Note: the PDK is modified. The flow below ran on ASAP7 with modified .lib files, in which the cells' delays, pin capacitances and power were randomly rescaled. The results are therefore not those of the original ASAP7. The other PDK files (.lef, .gds, wire RC) are unchanged.

$ cat src/rtl/hazard_pkg.sv
// ============================================================================
// Module : hazard_pkg
// Shared types for the pipeline sequencing controller: FSM states and the
// bundle of stage enables, flushes and the mul/div start pulse.
// Rev    : 1.0
// ============================================================================
`default_nettype none

package hazard_pkg;

    typedef enum logic [1:0] {
        RUN      = 2'd0,
        MD_WAIT  = 2'd1,
        MEM_WAIT = 2'd2
    } state_e;

    typedef struct packed {
        logic pc_en;
        logic if_id_en;
        logic id_ex_en;
        logic ex_mem_en;
        logic mem_wb_en;
        logic if_id_flush;
        logic id_ex_flush;
        logic ex_mem_flush;
        logic md_go;
    } ctrl_t;

    // Field order: pc, if_id, id_ex, ex_mem, mem_wb | if_id_fl, id_ex_fl, ex_mem_fl | md_go
    localparam ctrl_t C_CTRL_OFF      = ctrl_t'(9'b00000_000_0);
    localparam ctrl_t C_CTRL_RUN      = ctrl_t'(9'b11111_000_0);
    localparam ctrl_t C_CTRL_MD_START = ctrl_t'(9'b00011_001_1);
    localparam ctrl_t C_CTRL_MD_HOLD  = ctrl_t'(9'b00011_001_0);
    localparam ctrl_t C_CTRL_BUBBLE   = ctrl_t'(9'b00111_010_0);
    localparam ctrl_t C_CTRL_BRANCH   = ctrl_t'(9'b11111_110_0);

endpackage

`default_nettype wire

$ cat src/rtl/sat_counter.sv
// ============================================================================
// Module : sat_counter
// Up-counter that sticks at all-ones; synchronous clear wins over increment.
// Rev    : 1.0
// ============================================================================
`default_nettype none

module sat_counter #(
    parameter int CNT_W = 32
) (
    input  logic             clk_i,
    input  logic             rst_i,
    input  logic             inc_i,
    input  logic             clr_i,
    output logic [CNT_W-1:0] cnt_o
);

    logic [CNT_W-1:0] cnt_q;

    always_ff @(posedge clk_i or posedge rst_i) begin
        if (rst_i) begin
            cnt_q <= '0;
        end else if (clr_i) begin
            cnt_q <= '0;
        end else if (inc_i && (cnt_q != '1)) begin
            cnt_q <= cnt_q + 1'b1;
        end
    end

    assign cnt_o = cnt_q;

endmodule

`default_nettype wire

$ cat src/rtl/hazard_ctrl.sv
// ============================================================================
// Module : hazard_ctrl
// Stall/flush sequencer for the 5-stage core: load-use, branch, mul/div and
// data-memory waits resolved with fixed priority; stall/flush perf counters.
// Rev    : 1.0
// ============================================================================
`default_nettype none

module hazard_ctrl
    import hazard_pkg::*;
#(
    parameter int CNT_W = 32,
    parameter int REG_W = 5
) (
    input  logic             clk_i,
    input  logic             rst_i,
    input  logic [REG_W-1:0] id_rs1_i,
    input  logic [REG_W-1:0] id_rs2_i,
    input  logic             id_uses_rs1_i,
    input  logic             id_uses_rs2_i,
    input  logic             ex_mem_read_i,
    input  logic [REG_W-1:0] ex_rd_i,
    input  logic             ex_branch_taken_i,
    input  logic             ex_md_i,
    input  logic             md_done_i,
    input  logic             mem_req_i,
    input  logic             mem_ready_i,
    input  logic             cnt_clr_i,
    output logic             pc_en_o,
    output logic             if_id_en_o,
    output logic             id_ex_en_o,
    output logic             ex_mem_en_o,
    output logic             mem_wb_en_o,
    output logic             if_id_flush_o,
    output logic             id_ex_flush_o,
    output logic             ex_mem_flush_o,
    output logic             md_go_o,
    output logic [1:0]       state_o,
    output logic [CNT_W-1:0] stall_cnt_o,
    output logic [CNT_W-1:0] flush_cnt_o
);

    state_e state_q;
    state_e state_d;
    ctrl_t  w_ctrl;
    logic   w_load_use;
    logic   w_branch;

    assign w_load_use = ex_mem_read_i && (ex_rd_i != '0) &&
                        ((id_uses_rs1_i && (id_rs1_i == ex_rd_i)) ||
                         (id_uses_rs2_i && (id_rs2_i == ex_rd_i)));

    always_ff @(posedge clk_i or posedge rst_i) begin
        if (rst_i) begin
            state_q <= RUN;
        end else begin
            state_q <= state_d;
        end
    end

    always_comb begin
        w_ctrl   = C_CTRL_OFF;
        w_branch = 1'b0;
        state_d  = state_q;
        if (state_q == MD_WAIT) begin
            if (md_done_i) begin
                w_ctrl  = C_CTRL_RUN;
                state_d = RUN;
            end else begin
                w_ctrl  = C_CTRL_MD_HOLD;
            end
        end else if ((state_q == MEM_WAIT) && !mem_ready_i) begin
            w_ctrl  = C_CTRL_OFF;
        end else begin
            // RUN rules; also the MEM_WAIT completion cycle, where mem_ready=1
            // makes the memory-wait rule false on its own. Illegal code 3 lands here.
            state_d = RUN;
            if (mem_req_i && !mem_ready_i) begin
                w_ctrl  = C_CTRL_OFF;
                state_d = MEM_WAIT;
            end else if (ex_md_i) begin
                w_ctrl  = C_CTRL_MD_START;
                state_d = MD_WAIT;
            end else if (w_load_use) begin
                w_ctrl  = C_CTRL_BUBBLE;
            end else if (ex_branch_taken_i) begin
                w_ctrl   = C_CTRL_BRANCH;
                w_branch = 1'b1;
            end else begin
                w_ctrl  = C_CTRL_RUN;
            end
        end
        if (rst_i) begin
            w_ctrl   = C_CTRL_OFF;
            w_branch = 1'b0;
        end
    end

    assign pc_en_o        = w_ctrl.pc_en;
    assign if_id_en_o     = w_ctrl.if_id_en;
    assign id_ex_en_o     = w_ctrl.id_ex_en;
    assign ex_mem_en_o    = w_ctrl.ex_mem_en;
    assign mem_wb_en_o    = w_ctrl.mem_wb_en;
    assign if_id_flush_o  = w_ctrl.if_id_flush;
    assign id_ex_flush_o  = w_ctrl.id_ex_flush;
    assign ex_mem_flush_o = w_ctrl.ex_mem_flush;
    assign md_go_o        = w_ctrl.md_go;
    assign state_o        = state_q;

    sat_counter #(.CNT_W(CNT_W)) u_stall_cnt (
        .clk_i (clk_i),
        .rst_i (rst_i),
        .inc_i (!w_ctrl.pc_en),
        .clr_i (cnt_clr_i),
        .cnt_o (stall_cnt_o)
    );

    sat_counter #(.CNT_W(CNT_W)) u_flush_cnt (
        .clk_i (clk_i),
        .rst_i (rst_i),
        .inc_i (w_branch),
        .clr_i (cnt_clr_i),
        .cnt_o (flush_cnt_o)
    );

endmodule

`default_nettype wire

$ cat config.mk
export PLATFORM = asap7
export DESIGN_NAME = hazard_ctrl
export DESIGN_NICKNAME = d
export VERILOG_FILES = /design/src/rtl/hazard_pkg.sv /design/src/rtl/sat_counter.sv /design/src/rtl/hazard_ctrl.sv
export SDC_FILE = /design/constraint.sdc
export NUM_CORES = 1
export LEC_CHECK = 0
export ABC_CLOCK_PERIOD_IN_PS = 540
export BC_NLDM_LIB_FILES = /design/modified/asap7sc7p5t_AO_RVT_FF_nldm_211120.lib /design/modified/asap7sc7p5t_INVBUF_RVT_FF_nldm_220122.lib /design/modified/asap7sc7p5t_OA_RVT_FF_nldm_211120.lib /design/modified/asap7sc7p5t_SIMPLE_RVT_FF_nldm_211120.lib /design/modified/asap7sc7p5t_SEQ_RVT_FF_nldm_220123.lib
export BUFFER_PORTS_ARGS = -buffer_cell BUFx2_ASAP7_75t_R
export CORE_UTILIZATION = 35
export CORNER = BC
export CTS_BUF_LIST = BUFx8_ASAP7_75t_R
export DETAILED_ROUTE_END_ITERATION = 10
export GPL_ROUTABILITY_DRIVEN = 0
export PLACE_DENSITY = 0.56
export SLEW_MARGIN = 20
export SYNTH_ARGS = -nofsm -noshare
export SYNTH_HDL_FRONTEND = slang
export SYNTH_SLANG_ARGS = --single-unit
$ cat constraint.sdc
# times in ps, capacitances in fF
create_clock -name clk_i -period 540 [get_ports clk_i]
set_clock_uncertainty 5 [all_clocks]
set_input_delay 27 -clock clk_i [delete_from_list [all_inputs] [get_ports clk_i]]
set_output_delay 27 -clock clk_i [all_outputs]
set_load 5 [all_outputs]
$ cat asap7_excerpts/config.mk
# Some lines of asap7/config.mk
# A value set with ?= is a default, which the design's own settings replace.
export DONT_USE_CELLS          = *x1p*_ASAP7* *xp*_ASAP7*
export DONT_USE_CELLS          += SDF* ICG*
export IO_PLACER_H             ?= M4
export IO_PLACER_V             ?= M5
export MIN_ROUTING_LAYER       ?= M2
export MIN_CLK_ROUTING_LAYER   ?= M4
export MAX_ROUTING_LAYER       ?= M7
$ cat asap7_excerpts/tech.lef
# Some lines of asap7/lef/asap7_tech_1x_201209.lef
LAYER M2
  TYPE ROUTING ;
  DIRECTION HORIZONTAL ;
  WIDTH 0.018 ;
  PITCH 0.045 0.036 ;
END M2
LAYER M3
  TYPE ROUTING ;
  DIRECTION VERTICAL ;
  PITCH 0.036 ;
  WIDTH 0.018 ;
END M3
LAYER M4
  TYPE ROUTING ;
  DIRECTION HORIZONTAL ;
  PITCH 0.048 ;
  WIDTH 0.024 ;
END M4
LAYER M5
  TYPE ROUTING ;
  DIRECTION VERTICAL ;
  PITCH 0.048 ;
  WIDTH 0.024 ;
END M5
LAYER M6
  TYPE ROUTING ;
  DIRECTION HORIZONTAL ;
  PITCH 0.064 ;
  WIDTH 0.032 ;
END M6
LAYER M7
  TYPE ROUTING ;
  DIRECTION VERTICAL ;
  PITCH 0.064 ;
  WIDTH 0.032 ;
  TYPE ROUTING ;
  DIRECTION VERTICAL ;
END M7
# Some lines of asap7/lef/asap7sc7p5t_28_R_1x_220121a.lef
SITE asap7sc7p5t
  CLASS CORE ;
  SIZE 0.054 BY 0.270 ;
END asap7sc7p5t
$ cat asap7_excerpts/setRC.tcl
# Some lines of asap7/setRC.tcl
# Resistance in kohm and capacitance in fF, per um of wire. Final timing uses extracted values instead.
set_layer_rc -layer M2 -resistance 4.62311E-02 -capacitance 1.84542E-01
set_layer_rc -layer M3 -resistance 3.63251E-02 -capacitance 1.53955E-01
set_layer_rc -layer M4 -resistance 2.03083E-02 -capacitance 1.89434E-01
set_layer_rc -layer M5 -resistance 1.93005E-02 -capacitance 1.71593E-01
set_layer_rc -layer M6 -resistance 1.18619E-02 -capacitance 1.76146E-01
set_layer_rc -layer M7 -resistance 1.25311E-02 -capacitance 1.47030E-01
set_wire_rc -signal -resistance 3.23151E-02 -capacitance 1.73323E-01
set_wire_rc -clock -resistance 5.13971E-02 -capacitance 1.44549E-01
$ cat asap7_excerpts/modified/cells.lib
/* Modified .lib (not the original ASAP7 values) */
/* Excerpt of the modified library that the flow read. Cells: for some kinds of gate, the type with
   the most instances after synthesis of the first run. Some cells of the worst setup path after
   synthesis of the first run are included. Some of that path's arcs have their delay table, with
   only the index points near the path's slews and loads. Where several tables fit an arc's edges,
   the slowest sets its delay; tables that set no delay on this path are left out. The other tables
   are samples, cut to their first index points. Units and nominal conditions, the same in each
   file, are given once. Everything else is left out. */
/* /design/modified/asap7sc7p5t_AO_RVT_FF_nldm_211120.lib (modified) */
library (asap7sc7p5t_AO_RVT_FF_nldm_211120) {
  delay_model : table_lookup;
  capacitive_load_unit (1,ff);
  leakage_power_unit : "1pW";
  time_unit : "1ps";
  voltage_unit : "1V";
  nom_voltage : 0.77;
  lu_table_template (delay_template_7x7_x1) {
    variable_1 : input_net_transition;
    variable_2 : total_output_net_capacitance;
  }
  cell (AO21x1_ASAP7_75t_R) {
    area : 0.08748;
    leakage_power () {
      value : 120.562;
    }
    pin (Y) {
      direction : output;
      function : "(A1 * A2) + (B)";
      max_capacitance : 46.08;
    }
    pin (A1) {
      direction : input;
      capacitance : 0.545607;
    }
    pin (A2) {
      direction : input;
      capacitance : 0.558072;
    }
    pin (B) {
      direction : input;
      capacitance : 0.558327;
    }
  }
  cell (AO221x1_ASAP7_75t_R) {
    area : 0.1458;
    pin (Y) {
      direction : output;
      function : "(A1 * A2) + (B1 * B2) + (C)";
      max_capacitance : 46.08;
      timing () {
        related_pin : "B2";
        timing_sense : positive_unate;
        timing_type : combinational;
        when : "(A1 * !A2 * B1 * !C)";
        cell_fall (delay_template_7x7_x1) {
          index_1 ("5, 10");
          index_2 ("1.44, 2.88, 5.76, 11.52");
          values ( \
            "16.1792, 19.2852, 24.6906, 34.6871", \
            "17.0648, 20.1754, 25.581, 35.5756" \
          );
        }
      }
    }
    pin (A1) {
      direction : input;
      capacitance : 0.46147;
    }
    pin (A2) {
      direction : input;
      capacitance : 0.431387;
    }
    pin (B1) {
      direction : input;
      capacitance : 0.501983;
    }
    pin (B2) {
      direction : input;
      capacitance : 0.473076;
    }
    pin (C) {
      direction : input;
      capacitance : 0.470283;
    }
  }
}
/* /design/modified/asap7sc7p5t_INVBUF_RVT_FF_nldm_220122.lib (modified) */
library (asap7sc7p5t_INVBUF_RVT_FF_nldm_211120) {
  lu_table_template (delay_template_7x7_x1) {
    variable_1 : input_net_transition;
    variable_2 : total_output_net_capacitance;
  }
  power_lut_template (power_template_7x7_x1) {
    variable_1 : input_transition_time;
    variable_2 : total_output_net_capacitance;
  }
  cell (BUFx2_ASAP7_75t_R) {
    area : 0.0729;
    leakage_power () {
      value : 120.9;
    }
    pin (Y) {
      direction : output;
      function : "A";
      max_capacitance : 92.16;
      timing () {
        related_pin : "A";
        timing_sense : positive_unate;
        timing_type : combinational;
        cell_fall (delay_template_7x7_x1) {
          index_1 ("10, 20");
          index_2 ("5.76, 11.52");
          values ( \
            "12.8291, 17.0624", \
            "14.7427, 18.9503" \
          );
        }
      }
    }
    pin (A) {
      direction : input;
      capacitance : 0.623205;
    }
  }
  cell (INVx1_ASAP7_75t_R) {
    area : 0.04374;
    leakage_power () {
      value : 29.3546;
    }
    pin (Y) {
      direction : output;
      function : "!A";
      max_capacitance : 46.08;
      timing () {
        related_pin : "A";
        timing_sense : negative_unate;
        timing_type : combinational;
        cell_fall (delay_template_7x7_x1) {
          index_1 ("5, 10, 20");
          index_2 ("23.04, 46.08");
          values ( \
            "35.45, 68.9585", \
            "36.4243, 69.9092", \
            "38.4526, 71.9347" \
          );
        }
      }
      internal_power () {
        related_pin : "A";
        rise_power (power_template_7x7_x1) {
          index_1 ("5, 10");
          index_2 ("0.72, 1.44, 2.88");
          values ( \
            "0.106158, 0.109332, 0.111938", \
            "0.102211, 0.104122, 0.106056" \
          );
        }
      }
    }
    pin (A) {
      direction : input;
      capacitance : 0.642693;
    }
  }
}
/* /design/modified/asap7sc7p5t_OA_RVT_FF_nldm_211120.lib (modified) */
library (asap7sc7p5t_OA_RVT_FF_nldm_211120) {
  lu_table_template (delay_template_7x7_x1) {
    variable_1 : input_net_transition;
    variable_2 : total_output_net_capacitance;
  }
  cell (OAI21x1_ASAP7_75t_R) {
    area : 0.11664;
    leakage_power () {
      value : 133.699;
    }
    pin (Y) {
      direction : output;
      function : "(!A1 * !A2) + (!B)";
      max_capacitance : 46.08;
      timing () {
        related_pin : "B";
        timing_sense : negative_unate;
        timing_type : combinational;
        when : "(!A1 * A2)";
        cell_rise (delay_template_7x7_x1) {
          index_1 ("5, 10, 20");
          index_2 ("0.72, 1.44");
          values ( \
            "2.39311, 2.9384", \
            "3.05829, 3.75108", \
            "3.97988, 4.92218" \
          );
        }
      }
    }
    pin (A1) {
      direction : input;
      capacitance : 1.27639;
    }
    pin (A2) {
      direction : input;
      capacitance : 1.11129;
    }
    pin (B) {
      direction : input;
      capacitance : 1.42026;
    }
  }
}
/* /design/modified/asap7sc7p5t_SIMPLE_RVT_FF_nldm_211120.lib (modified) */
library (asap7sc7p5t_SIMPLE_RVT_FF_nldm_250407) {
  lu_table_template (delay_template_7x7) {
    variable_1 : input_net_transition;
    variable_2 : total_output_net_capacitance;
  }
  power_lut_template (power_template_7x7) {
    variable_1 : input_transition_time;
    variable_2 : total_output_net_capacitance;
  }
  cell (AND3x1_ASAP7_75t_R) {
    area : 0.08748;
    cell_leakage_power : 59.9685;
    leakage_power () {
      value : 59.9685;
    }
    pin (Y) {
      direction : output;
      function : "(A * B * C)";
      max_capacitance : 46.08;
      timing () {
        related_pin : "A";
        timing_sense : positive_unate;
        timing_type : combinational;
        cell_rise (delay_template_7x7) {
          index_1 ("5, 10");
          index_2 ("0.72, 1.44");
          values ( \
            "9.29995, 10.8114", \
            "10.0414, 11.5444" \
          );
        }
      }
    }
    pin (A) {
      direction : input;
      capacitance : 0.58799;
    }
    pin (B) {
      direction : input;
      capacitance : 0.551202;
    }
    pin (C) {
      direction : input;
      capacitance : 0.580875;
    }
  }
  cell (MAJx2_ASAP7_75t_R) {
    area : 0.13122;
    cell_leakage_power : 144.297;
    leakage_power () {
      value : 144.297;
    }
    pin (Y) {
      direction : output;
      function : "(A * B) + (A * C) + (B * C)";
      max_capacitance : 92.16;
      timing () {
        related_pin : "A";
        timing_sense : positive_unate;
        timing_type : combinational;
        cell_rise (delay_template_7x7) {
          index_1 ("5, 10");
          index_2 ("1.44, 2.88");
          values ( \
            "15.9085, 18.3698", \
            "17.2911, 19.7486" \
          );
        }
      }
    }
    pin (A) {
      direction : input;
      capacitance : 0.620484;
    }
    pin (B) {
      direction : input;
      capacitance : 1.17566;
    }
    pin (C) {
      direction : input;
      capacitance : 1.01244;
    }
  }
  cell (NAND2x1_ASAP7_75t_R) {
    area : 0.08748;
    cell_leakage_power : 68.6414;
    leakage_power () {
      value : 68.6414;
    }
    pin (Y) {
      direction : output;
      function : "(!A) + (!B)";
      max_capacitance : 46.08;
      timing () {
        related_pin : "A";
        timing_sense : negative_unate;
        timing_type : combinational;
        cell_rise (delay_template_7x7) {
          index_1 ("5, 10");
          index_2 ("0.72, 1.44, 2.88");
          values ( \
            "7.67739, 9.65963, 13.5128", \
            "9.30004, 11.2941, 15.1735" \
          );
        }
      }
    }
    pin (A) {
      direction : input;
      capacitance : 1.15451;
    }
    pin (B) {
      direction : input;
      capacitance : 1.15619;
    }
  }
  cell (NOR2x1_ASAP7_75t_R) {
    area : 0.08748;
    cell_leakage_power : 68.8093;
    leakage_power () {
      value : 68.8093;
    }
    pin (Y) {
      direction : output;
      function : "(!A * !B)";
      max_capacitance : 46.08;
      timing () {
        related_pin : "A";
        timing_sense : negative_unate;
        timing_type : combinational;
        cell_rise (delay_template_7x7) {
          index_1 ("5, 10, 20");
          index_2 ("0.72, 1.44, 2.88");
          values ( \
            "3.84408, 4.91434, 7.00762", \
            "4.53456, 5.63898, 7.74273", \
            "5.42412, 6.74089, 9.0785" \
          );
        }
      }
    }
    pin (A) {
      direction : input;
      capacitance : 1.1766;
    }
    pin (B) {
      direction : input;
      capacitance : 1.19253;
    }
  }
  cell (OR2x2_ASAP7_75t_R) {
    area : 0.08748;
    pin (Y) {
      direction : output;
      function : "(A) + (B)";
      max_capacitance : 92.16;
      timing () {
        related_pin : "B";
        timing_sense : positive_unate;
        timing_type : combinational;
        cell_fall (delay_template_7x7) {
          index_1 ("10, 20");
          index_2 ("1.44, 2.88");
          values ( \
            "17.8929, 20.369", \
            "20.9523, 23.4146" \
          );
        }
      }
    }
    pin (A) {
      direction : input;
      capacitance : 0.533931;
    }
    pin (B) {
      direction : input;
      capacitance : 0.531999;
    }
  }
  cell (OR3x1_ASAP7_75t_R) {
    area : 0.08748;
    cell_leakage_power : 53.1489;
    leakage_power () {
      value : 53.1489;
    }
    pin (Y) {
      direction : output;
      function : "(A) + (B) + (C)";
      max_capacitance : 46.08;
      internal_power () {
        related_pin : "C";
        rise_power (power_template_7x7) {
          index_1 ("5, 10, 20");
          index_2 ("0.72, 1.44");
          values ( \
            "0.183309, 0.189307", \
            "0.178745, 0.183515", \
            "0.174465, 0.17873" \
          );
        }
      }
    }
    pin (A) {
      direction : input;
      capacitance : 0.607936;
    }
    pin (B) {
      direction : input;
      capacitance : 0.570264;
    }
    pin (C) {
      direction : input;
      capacitance : 0.601029;
    }
  }
  cell (TIEHIx1_ASAP7_75t_R) {
    area : 0.04374;
    cell_leakage_power : 0.812955;
    leakage_power () {
      value : 0.812955;
    }
    pin (H) {
      direction : output;
      function : "1";
    }
  }
  cell (XOR2x2_ASAP7_75t_R) {
    area : 0.16038;
    cell_leakage_power : 160.874;
    leakage_power () {
      value : 160.874;
    }
    pin (Y) {
      direction : output;
      function : "(A * !B) + (!A * B)";
      max_capacitance : 92.16;
      timing () {
        related_pin : "A";
        timing_sense : non_unate;
        timing_type : combinational;
        cell_rise (delay_template_7x7) {
          index_1 ("5, 10, 20");
          index_2 ("1.44, 2.88");
          values ( \
            "14.3172, 15.9196", \
            "15.2267, 16.8316", \
            "16.8084, 18.4146" \
          );
        }
      }
    }
    pin (A) {
      direction : input;
      capacitance : 0.955993;
    }
    pin (B) {
      direction : input;
      capacitance : 1.03847;
    }
  }
}
/* /design/modified/asap7sc7p5t_SEQ_RVT_FF_nldm_220123.lib (modified) */
library (asap7sc7p5t_SEQ_RVT_FF_nldm_220123) {
  lu_table_template (delay_template_7x7) {
    variable_1 : input_net_transition;
    variable_2 : total_output_net_capacitance;
  }
  power_lut_template (passive_power_template_7x1) {
    variable_1 : input_transition_time;
  }
  cell (DFFASRHQNx1_ASAP7_75t_R) {
    area : 0.37908;
    leakage_power () {
      value : 215.458;
    }
    pin (QN) {
      direction : output;
      function : "IQN";
      max_capacitance : 46.08;
      timing () {
        related_pin : "CLK";
        timing_sense : non_unate;
        timing_type : rising_edge;
        cell_rise (delay_template_7x7) {
          index_1 ("5, 10, 20");
          index_2 ("0.72, 1.44");
          values ( \
            "33.6189, 36.833", \
            "34.9977, 38.2209", \
            "37.4618, 40.6854" \
          );
        }
      }
    }
    pin (CLK) {
      direction : input;
      capacitance : 0.568562;
      internal_power () {
        when : "(!D * !RESETN * !SETN * !QN)";
        rise_power (passive_power_template_7x1) {
          index_1 ("5, 10");
          values ( \
            "0.183975, 0.181313" \
          );
        }
      }
    }
    pin (D) {
      direction : input;
      capacitance : 0.704475;
    }
    pin (RESETN) {
      direction : input;
      capacitance : 0.907287;
    }
    pin (SETN) {
      direction : input;
      capacitance : 1.31584;
    }
    ff (IQN,IQNN) {
      clear : "!SETN";
      clocked_on : "CLK";
      next_state : "!D";
      preset : "!RESETN";
    }
  }
}
Results with the modified .lib:
Cells and area after synthesis of the first run, for the excerpt's cell types
Cells by type
  INVx1: count 77, area of all instances 3.368 sq um
  DFFASRHQNx1: count 66, area of all instances 25.019 sq um
  OR3x1: count 35, area of all instances 3.062 sq um
  OAI21x1: count 24, area of all instances 2.799 sq um
  AND3x1: count 24, area of all instances 2.100 sq um
  AO21x1: count 24, area of all instances 2.100 sq um
  NOR2x1: count 21, area of all instances 1.837 sq um
  BUFx2: count 17, area of all instances 1.239 sq um
  OR2x2: count 16, area of all instances 1.400 sq um
  XOR2x2: count 9, area of all instances 1.443 sq um
  NAND2x1: count 9, area of all instances 0.787 sq um
  AO221x1: count 1, area of all instances 0.146 sq um
  MAJx2: count 1, area of all instances 0.131 sq um
  TIEHIx1: count 1, area of all instances 0.044 sq um
  types not in the excerpt (17): count 115, area of all instances 13.618 sq um
  total: count 440, area of all instances 59.093 sq um

Cell delays on the worst setup path before layout of the first run
Ideal clock, no wire load.
Start of the path
  path type: in2reg
  arrival at the input port: 27.0 ps
Arcs
  INVx1: timing arc A->Y, edge in and out rise->fall, input slew 0.0 ps, fanout 69, load capacitance 61.14 fF, cell delay 89.9 ps, arrival at the output 116.9 ps
  OA211x2: timing arc B->Y, edge in and out fall->fall, input slew 188.3 ps, fanout 1, load capacitance 0.65 fF, cell delay 35.9 ps, arrival at the output 152.8 ps
  OA21x2: timing arc B->Y, edge in and out fall->fall, input slew 7.6 ps, fanout 8, load capacitance 4.25 fF, cell delay 9.2 ps, arrival at the output 162.0 ps
  AO221x1: timing arc B2->Y, edge in and out fall->fall, input slew 7.9 ps, fanout 6, load capacitance 4.02 fF, cell delay 21.9 ps, arrival at the output 183.9 ps
  OR2x2: timing arc B->Y, edge in and out fall->fall, input slew 17.8 ps, fanout 4, load capacitance 2.32 fF, cell delay 21.8 ps, arrival at the output 205.7 ps
  BUFx2: timing arc A->Y, edge in and out fall->fall, input slew 10.4 ps, fanout 10, load capacitance 7.31 fF, cell delay 14.0 ps, arrival at the output 219.8 ps
  OR5x1: timing arc E->Y, edge in and out fall->fall, input slew 12.8 ps, fanout 1, load capacitance 1.42 fF, cell delay 36.2 ps, arrival at the output 256.0 ps
  OAI21x1: timing arc B->Y, edge in and out fall->rise, input slew 15.5 ps, fanout 1, load capacitance 0.70 fF, cell delay 3.5 ps, arrival at the output 259.5 ps
At the end point
  arrival: 259.5 ps
  data required time: 521.7 ps
  path slack: 262.2 ps

Results with the modified .lib:
==> results of run 1 <==
[metal layers]
layer | global-route usage (%) | up-vias | part of all wire (%)
M3 | 14.1 | 217 | 47
M5 | 2.62 | 0 | 3.2
M2 | 17.3 | 2583 | 43
M1 | - | 1768 | -
M7 | 0 | - | 0
M6 | 0 | 0 | 0
M4 | 2.38 | 57 | 6.9
[layout make-up]
| class | instances | area share [%] |
|---|---|---|
| clock buffers | 9 | 2.17 |
| clock inverters | 7 | 0.561 |
| inverters | 77 | 4.63 |
| multi-input cells | 278 | 40.3 |
| flip-flops and latches | 66 | 34.4 |
| well taps | 94 | 3.77 |
| tie cells | 66 | 3.97 |
| repair buffers | 101 | 10.1 |
[Yosys cell counts]
cell         instances  area share (%)
INVx1               77             5.7
DFFASRHQNx1         66              42
OR3x1               35             5.2
OR4x1               26             4.5
AND3x1              24             3.6
AO21x1              24             3.6
OAI21x1             24             4.7
NOR2x1              21             3.1
OA211x2             19             3.8
BUFx2               17             2.1
OR2x2               16             2.4
OA21x2              12             2.1
AND2x2              11             1.6
OR5x1               10             2.0
NAND2x1              9             1.3
XOR2x2               9             2.4
XNOR2x2              8             2.2
AOI211x1             7             2.1
AOI21x1              7             1.4
AND4x1               3            0.52
AND5x1               2            0.39
AO22x1               2            0.44
AO31x2               2            0.79
NOR3x1               2            0.54
AO221x1              1            0.25
BUFx3                1            0.15
MAJx2                1            0.22
NAND2x2              1            0.25
OAI22x1              1            0.25
OR3x2                1            0.17
TIEHIx1              1           0.074
[through the flow]
stage,hold WS (ps),cell area (um2),setup slack [ps]
global route,2.05,72.7,227
floorplan,17.2,61.9,262
CTS,0.843,72.7,241
finish,2.17,72.7,235
global placement,27.3,70.7,250
detailed placement,27.5,70.7,243
[worst min-delay path by stage]
stage,slack [ps],start,endpoint
floorplan,17,mem_ready_i,state_o[1]
global placement,27,mem_ready_i,state_o[1]
detailed placement,28,mem_ready_i,state_o[1]
CTS,0.8,mem_ready_i,state_o[1]
global route,2,mem_ready_i,state_o[1]
finish,2,mem_ready_i,state_o[1]
[where the power goes]
part / switching [W] / internal, W
logic: 0.0000463 / 0.0000181
registers: 0.00000361 / 0.0000588
clock network: 0.0000758 / 0.0000447
total: 0.000126 / 0.000122
[kinds of logic (layout without fill, tap and decap cells)]
group	count (synthesis)	count (layout)	share of synthesized area [%]
flip-flops	66	66	42.3
XOR/XNOR	17	17	4.61
AO/OA/AOI/OAI	99	99	19.3
buffers and inverters	95	194	7.94
other	1	66	0.0740
AND/OR/NAND/NOR	161	161	25.5
adder cells (fa/ha/maj)	1	1	0.222
[critical path, cell delays in order (launching register included)]
cell and delay [ps]:
DFFASRHQNx1 45, OR4x1 40, OR5x1 62, NOR3x1 15, AO221x1 21, OR2x2 54
OR5x1 34, AOI211x1 10
[placed cells by master, fill, tap and decap left out, types with 12 or more instances in the layout]
master | netlist | final
OR3x1 | 35 | 35
OA211x2 | 19 | 19
NOR2x1 | 21 | 21
BUFx2 | 17 | 100
OR2x2 | 16 | 16
INVx1 | 77 | 80
OR4x1 | 26 | 26
DFFASRHQNx1 | 66 | 66
OAI21x1 | 24 | 24
AO21x1 | 24 | 24
OA21x2 | 12 | 12
TIEHIx1 | 1 | 66
AND3x1 | 24 | 24
[state kept, by name, indices dropped and copies added (netlist names)]
signal	flops
u_flush_cnt.cnt_o	32
state_o	2
u_stall_cnt.cnt_o	32
==> out/metrics.csv, run 1 <==
stage,metric,value,unit
placement,place_inst,682,
floorplan,die_area,225,um2
cells_and_area,layout-drive-gt1-share,32.1,%
clocking,cts_tree,built,
status,outcome,"complete, no violations",
global_route,grt_max_degree,49,
clocking,clock_latency,25,ps
cells_and_area,diodes,0,
timing,hold_viol,0,
timing,fin_setup_tns,0,ps
worst_setup_path,cp_data_required_time,553,ps
detailed_routing,first_iter_violations,126,
timing,rsz0062_at_grt,no,
timing,slew_headroom,52.8,%
worst_setup_path,worst-r2r-cell-count,7,
floorplan,ios,101,
clocking,clk_path_buf_depth,2,
hold_path,hold_path_class,in2reg,
pwr,p_leak,41.6,nW
worst_setup_path,crit_end,u_stall_cnt.cnt_o[18],
worst_setup_path,reg2reg_slack,235,ps
placement,dp_hpwl,1.00,mm
detailed_routing,remaining_drc_errors,0,
cells_and_area,multi_input_area,29.3,um2
timing,period_minus_slack,305,ps
worst_setup_path,crit_fanout,31,
cells_and_area,nFillCells,894,
detailed_routing,dr_total_vias,4625,
timing,final-setup-viol-count,0,
global_route,grt_usage,7.43,%
yosys,yosysSeqAreaShare,42.3,%
cells_and_area,area_delta_synth_final,23.0,%
floorplan,core-area,164,um2
clocking,hold_buffers,0,
floorplan,die-width,15.0,um
cells_and_area,regArea,25.0,um2
timing,worstMarginPinSlew,151,ps
worst_setup_path,rr_endpoint,u_stall_cnt.cnt_o[18],
global_route,overflow,0,
floorplan,rows,47,
clocking,clk_pin_slew,7,ps
clocking,cts_buffers,9,
detailed_routing,wl_m2,585,um
yosys,ys_seq_elements,66,
detailed_routing,ant_nets,0,
cells_and_area,final_nets,625,
clocking,htree_levels,3,
worst_setup_path,crit_arrival,318,ps
placement,portBuffers,100,
detailed_routing,dr.pass1.iters,3,
yosys,syn_avg_cell_area,0.134,um2
detailed_routing,via_per_inst,6.63,
pwr,power.total,0.000247,W
clocking,cts_setup_buffers,0,
clocking,cts.sinks,66,
timing,min_period_over_period,56.5,%
floorplan,die_h,15.0,um
job,drv_cap,0,
yosys,ys_types,31,
pwr,ir_worst_vdd,0.00106,V
yosys,ys_warn_count,1,
worst_setup_path,startpoint_type,register,
timing,max_freq,3280,MHz
yosys,syn_inst,440,
yosys,synth.cell_area,59.1,um2
cells_and_area,layoutNonFillerInstCount,698,
detailed_routing,wl_per_cell,1.95,um
cells_and_area,fin_util,44.2,%
detailed_routing,wl_m3,637,um
clocking,cts_root_buffer,BUFx8,
detailed_routing,finalWirelength,1.36,mm
worst_setup_path,critical_path_class,reg2reg,
detailed_routing,wl_m4,94,um
global_route,grt_pass1_wl,2.17,mm
hold_path,worstHoldPathCells,2,
floorplan,start_util,35.9,%
worst_setup_path,r2r-start,u_stall_cnt.cnt_o[2],
clocking,cts_resized,0,
timing,drv_slew,0,
global_route,grt_pass1_vias,4382,
worst_setup_path,end_kind,register,
worst_setup_path,critPathLaunch,u_stall_cnt.cnt_o[2],
pwr,powerDensity,3400,mW/mm2
No activity file was read; power rests on OpenSTA's default activity.
==> inputs of run 2 (changes only) <==
Settings changed: ABC_CLOCK_PERIOD_IN_PS 540 to 310.
Clock period 540 ps to 310 ps, I/O delays scaled along.
Results with the modified .lib:
==> out/metrics.csv, run 2 (synthesis results as in run 1) <==
stage,metric,value,unit,change
status,outcome,finished with violations,,
status,failed_checks,negative hold slack,,
worst_setup_path,critical_path_class,reg2reg,,
detailed_routing,via_per_inst,6.78,,+2.4%
timing,hold_viol,1,,+1
detailed_routing,dr.pass1.iters,3,,unchanged
floorplan,die-width,15.0,um,unchanged
cells_and_area,final_common_cell,BUFx2,,
pwr,power_frac_seq,25.0,%,-0.2 points
detailed_routing,first_iter_violations,133,,+5.6%
timing,max_freq,3790,MHz,+16%
global_route,overflow,0,,unchanged
global_route,grt_pass1_vias,4446,,+1.5%
pwr,clkPwrFrac,48.6,%,about the same
timing,setup_ws,46.3,ps,-189 ps
cells_and_area,diodes,0,,unchanged
detailed_routing,remaining_drc_errors,0,,unchanged
placement,dp_hpwl,1.03,mm,+2.3%
timing,fin_setup_tns,0,ps,unchanged
timing,slew_headroom,51.2,%,-1.6 points
floorplan,core-area,164,um2,unchanged
timing,period_minus_slack,264,ps,-41.2 ps
clocking,cts.sinks,66,,unchanged
detailed_routing,finalWirelength,1.40,mm,+2.8%
worst_setup_path,crit_fanout,19,,-39%
detailed_routing,wl_m2,571,um,-2.4%
cells_and_area,most-common-layout-cells,"103 x BUFx2, 78 x INVx1, 66 x DFFASRHQNx1, 66 x TIEHIx1, 35 x OR3x1",,
clocking,clk_pin_slew,10,ps,+3 ps
pwr,p_int,0.000213,W,+75%
placement,portBuffers,100,,unchanged
clocking,clk_path_buf_depth,2,,unchanged
detailed_routing,wl_m4,121,um,+29%
worst_setup_path,startpoint_type,register,,
detailed_routing,top_layer,M5,,
detailed_routing,wl_m3,658,um,+3.3%
worst_setup_path,reg2reg_slack,46,ps,-189 ps
pwr,switching_share,51.0,%,+0.15 points
timing,timing.hold.ws,-0.0971,ps,-2.26 ps
floorplan,rows,47,,unchanged
floorplan,ios,101,,unchanged
cells_and_area,final_nets,632,,+1.1%
job,drv_cap,0,,unchanged
timing,drv_slew,0,,unchanged
clocking,htree_levels,3,,unchanged
cells_and_area,layout-drive-gt1-share,33.1,%,+1.0 points
pwr,p_sw,0.000222,W,+76%
worst_setup_path,cp_data_required_time,317,ps,-236 ps
global_route,grt_usage,7.64,%,+0.21 points
placement,place_area,71.1,um2,+0.58%
clocking,hold_buffers,3,,+3
global_route,grt_max_degree,48,,-2.0%
hold_path,hold_path_class,in2async,,
timing,final-setup-viol-count,0,,unchanged
worst_setup_path,crit_arrival,270,ps,-47 ps
clocking,cts_setup_buffers,0,,unchanged
timing,min_period_over_period,85.1,%,+29 points
detailed_routing,ant_nets,0,,unchanged
clocking,cts_buffers,9,,unchanged
timing,rsz0062_at_grt,no,,
clocking,cts_resized,0,,unchanged
clocking,clock_latency,26,ps,about the same
clocking,cts_tree,built,,
cells_and_area,final_area,73.3,um2,+0.82%
clocking,cts_root_buffer,BUFx8,,
floorplan,start_util,35.9,%,unchanged
pwr,p_leak,42.5,nW,+2.2%
timing,worstMarginPinSlew,156,ps,+5.16 ps
pwr,powerDensity,5930,mW/mm2,+74%
pwr,ir_worst_vdd,0.00169,V,+59%
detailed_routing,wl_per_cell,1.99,um,+1.9%
floorplan,die_area,225,um2,unchanged
floorplan,die_h,15.0,um,unchanged
worst_setup_path,end_kind,register,,
pwr,p_comb_share,26.3,%,+0.2 points
global_route,grt_pass1_wl,2.22,mm,+2.4%
cells_and_area,area_delta_synth_final,24.1,%,
detailed_routing,dr_total_vias,4776,,+3.3%
placement,pre_cts_slack,51.3,ps,-192 ps
[run 2: cell count changes in the layout (fill, tap and decap cells not counted), moves of 2 or more]
cell   before  now
INVx1      80   78
BUFx2     100  103
BUFx3       1    4
INVx2       2    4
[run 2: area by class of cell]
cell class	count	area [um2]
inverter	77	3.37
timing repair buffer	108	8.00
tap	94	2.74
tie	66	2.89
sequential	66	25.0
clock inverter	6	0.379
fill	884	91.2
multi-input combinational	278	29.3
clock buffer	9	1.57
[run 2: routing by layer]
metal | GRT usage (%) | vias up
M1 | - | 1781
M2 | 17.4 | 2655
M3 | 14.5 | 274
M4 | 2.92 | 66
M5 | 2.67 | 0
M6 | 0 | 0
M7 | 0 | -
[run 2: power groups by stage]
stage               sequential, W  clock, W  combinational (W)
floorplan                0.000109         0          0.0000924
global placement         0.000110         0           0.000114
detailed placement       0.000110         0           0.000114
CTS                      0.000109  0.000215           0.000115
global route             0.000109  0.000226           0.000121
finish                   0.000109  0.000211           0.000115
[run 2: path summary, 6_finish.rpt]
path                                  startpoint                    end  cells after the start
max                         u_stall_cnt.cnt_o[2]   u_stall_cnt.cnt_o[9]                      9
min                                        rst_i   u_flush_cnt.cnt_o[5]                      3
max reg2reg                 u_stall_cnt.cnt_o[2]   u_stall_cnt.cnt_o[9]                      9
min reg2reg                u_flush_cnt.cnt_o[31]  u_flush_cnt.cnt_o[31]                      1
max in group asynchronous                  rst_i   u_stall_cnt.cnt_o[3]                      3
min in group clk_i                       ex_md_i             state_o[0]                      3
[run 2: per-stage QoR]
step | cells | util (%) | hold slack [ps] | total power, W
final | 704 | 44.6 | -0.0971 | 0.000435
after global routing | 704 | 44.6 | 0.196 | 0.000456
after CTS | 704 | 44.6 | 0.191 | 0.000438
after detailed placement | 686 | 43.3 | 16.1 | 0.000224
after global placement | 686 | 43.3 | 15.8 | 0.000224
after floorplan | 505 | - | 5.71 | 0.000202
[run 2: critical path, stage by stage (launching register included)]
cell	delay, ps
DFFASRHQNx1	45
OR4x1	25
OR5x1	20
BUFx3	11
NOR3x1	9
AO221x1	25
OR2x2	44
BUFx6f	16
OR5x1	36
OAI21x1	4
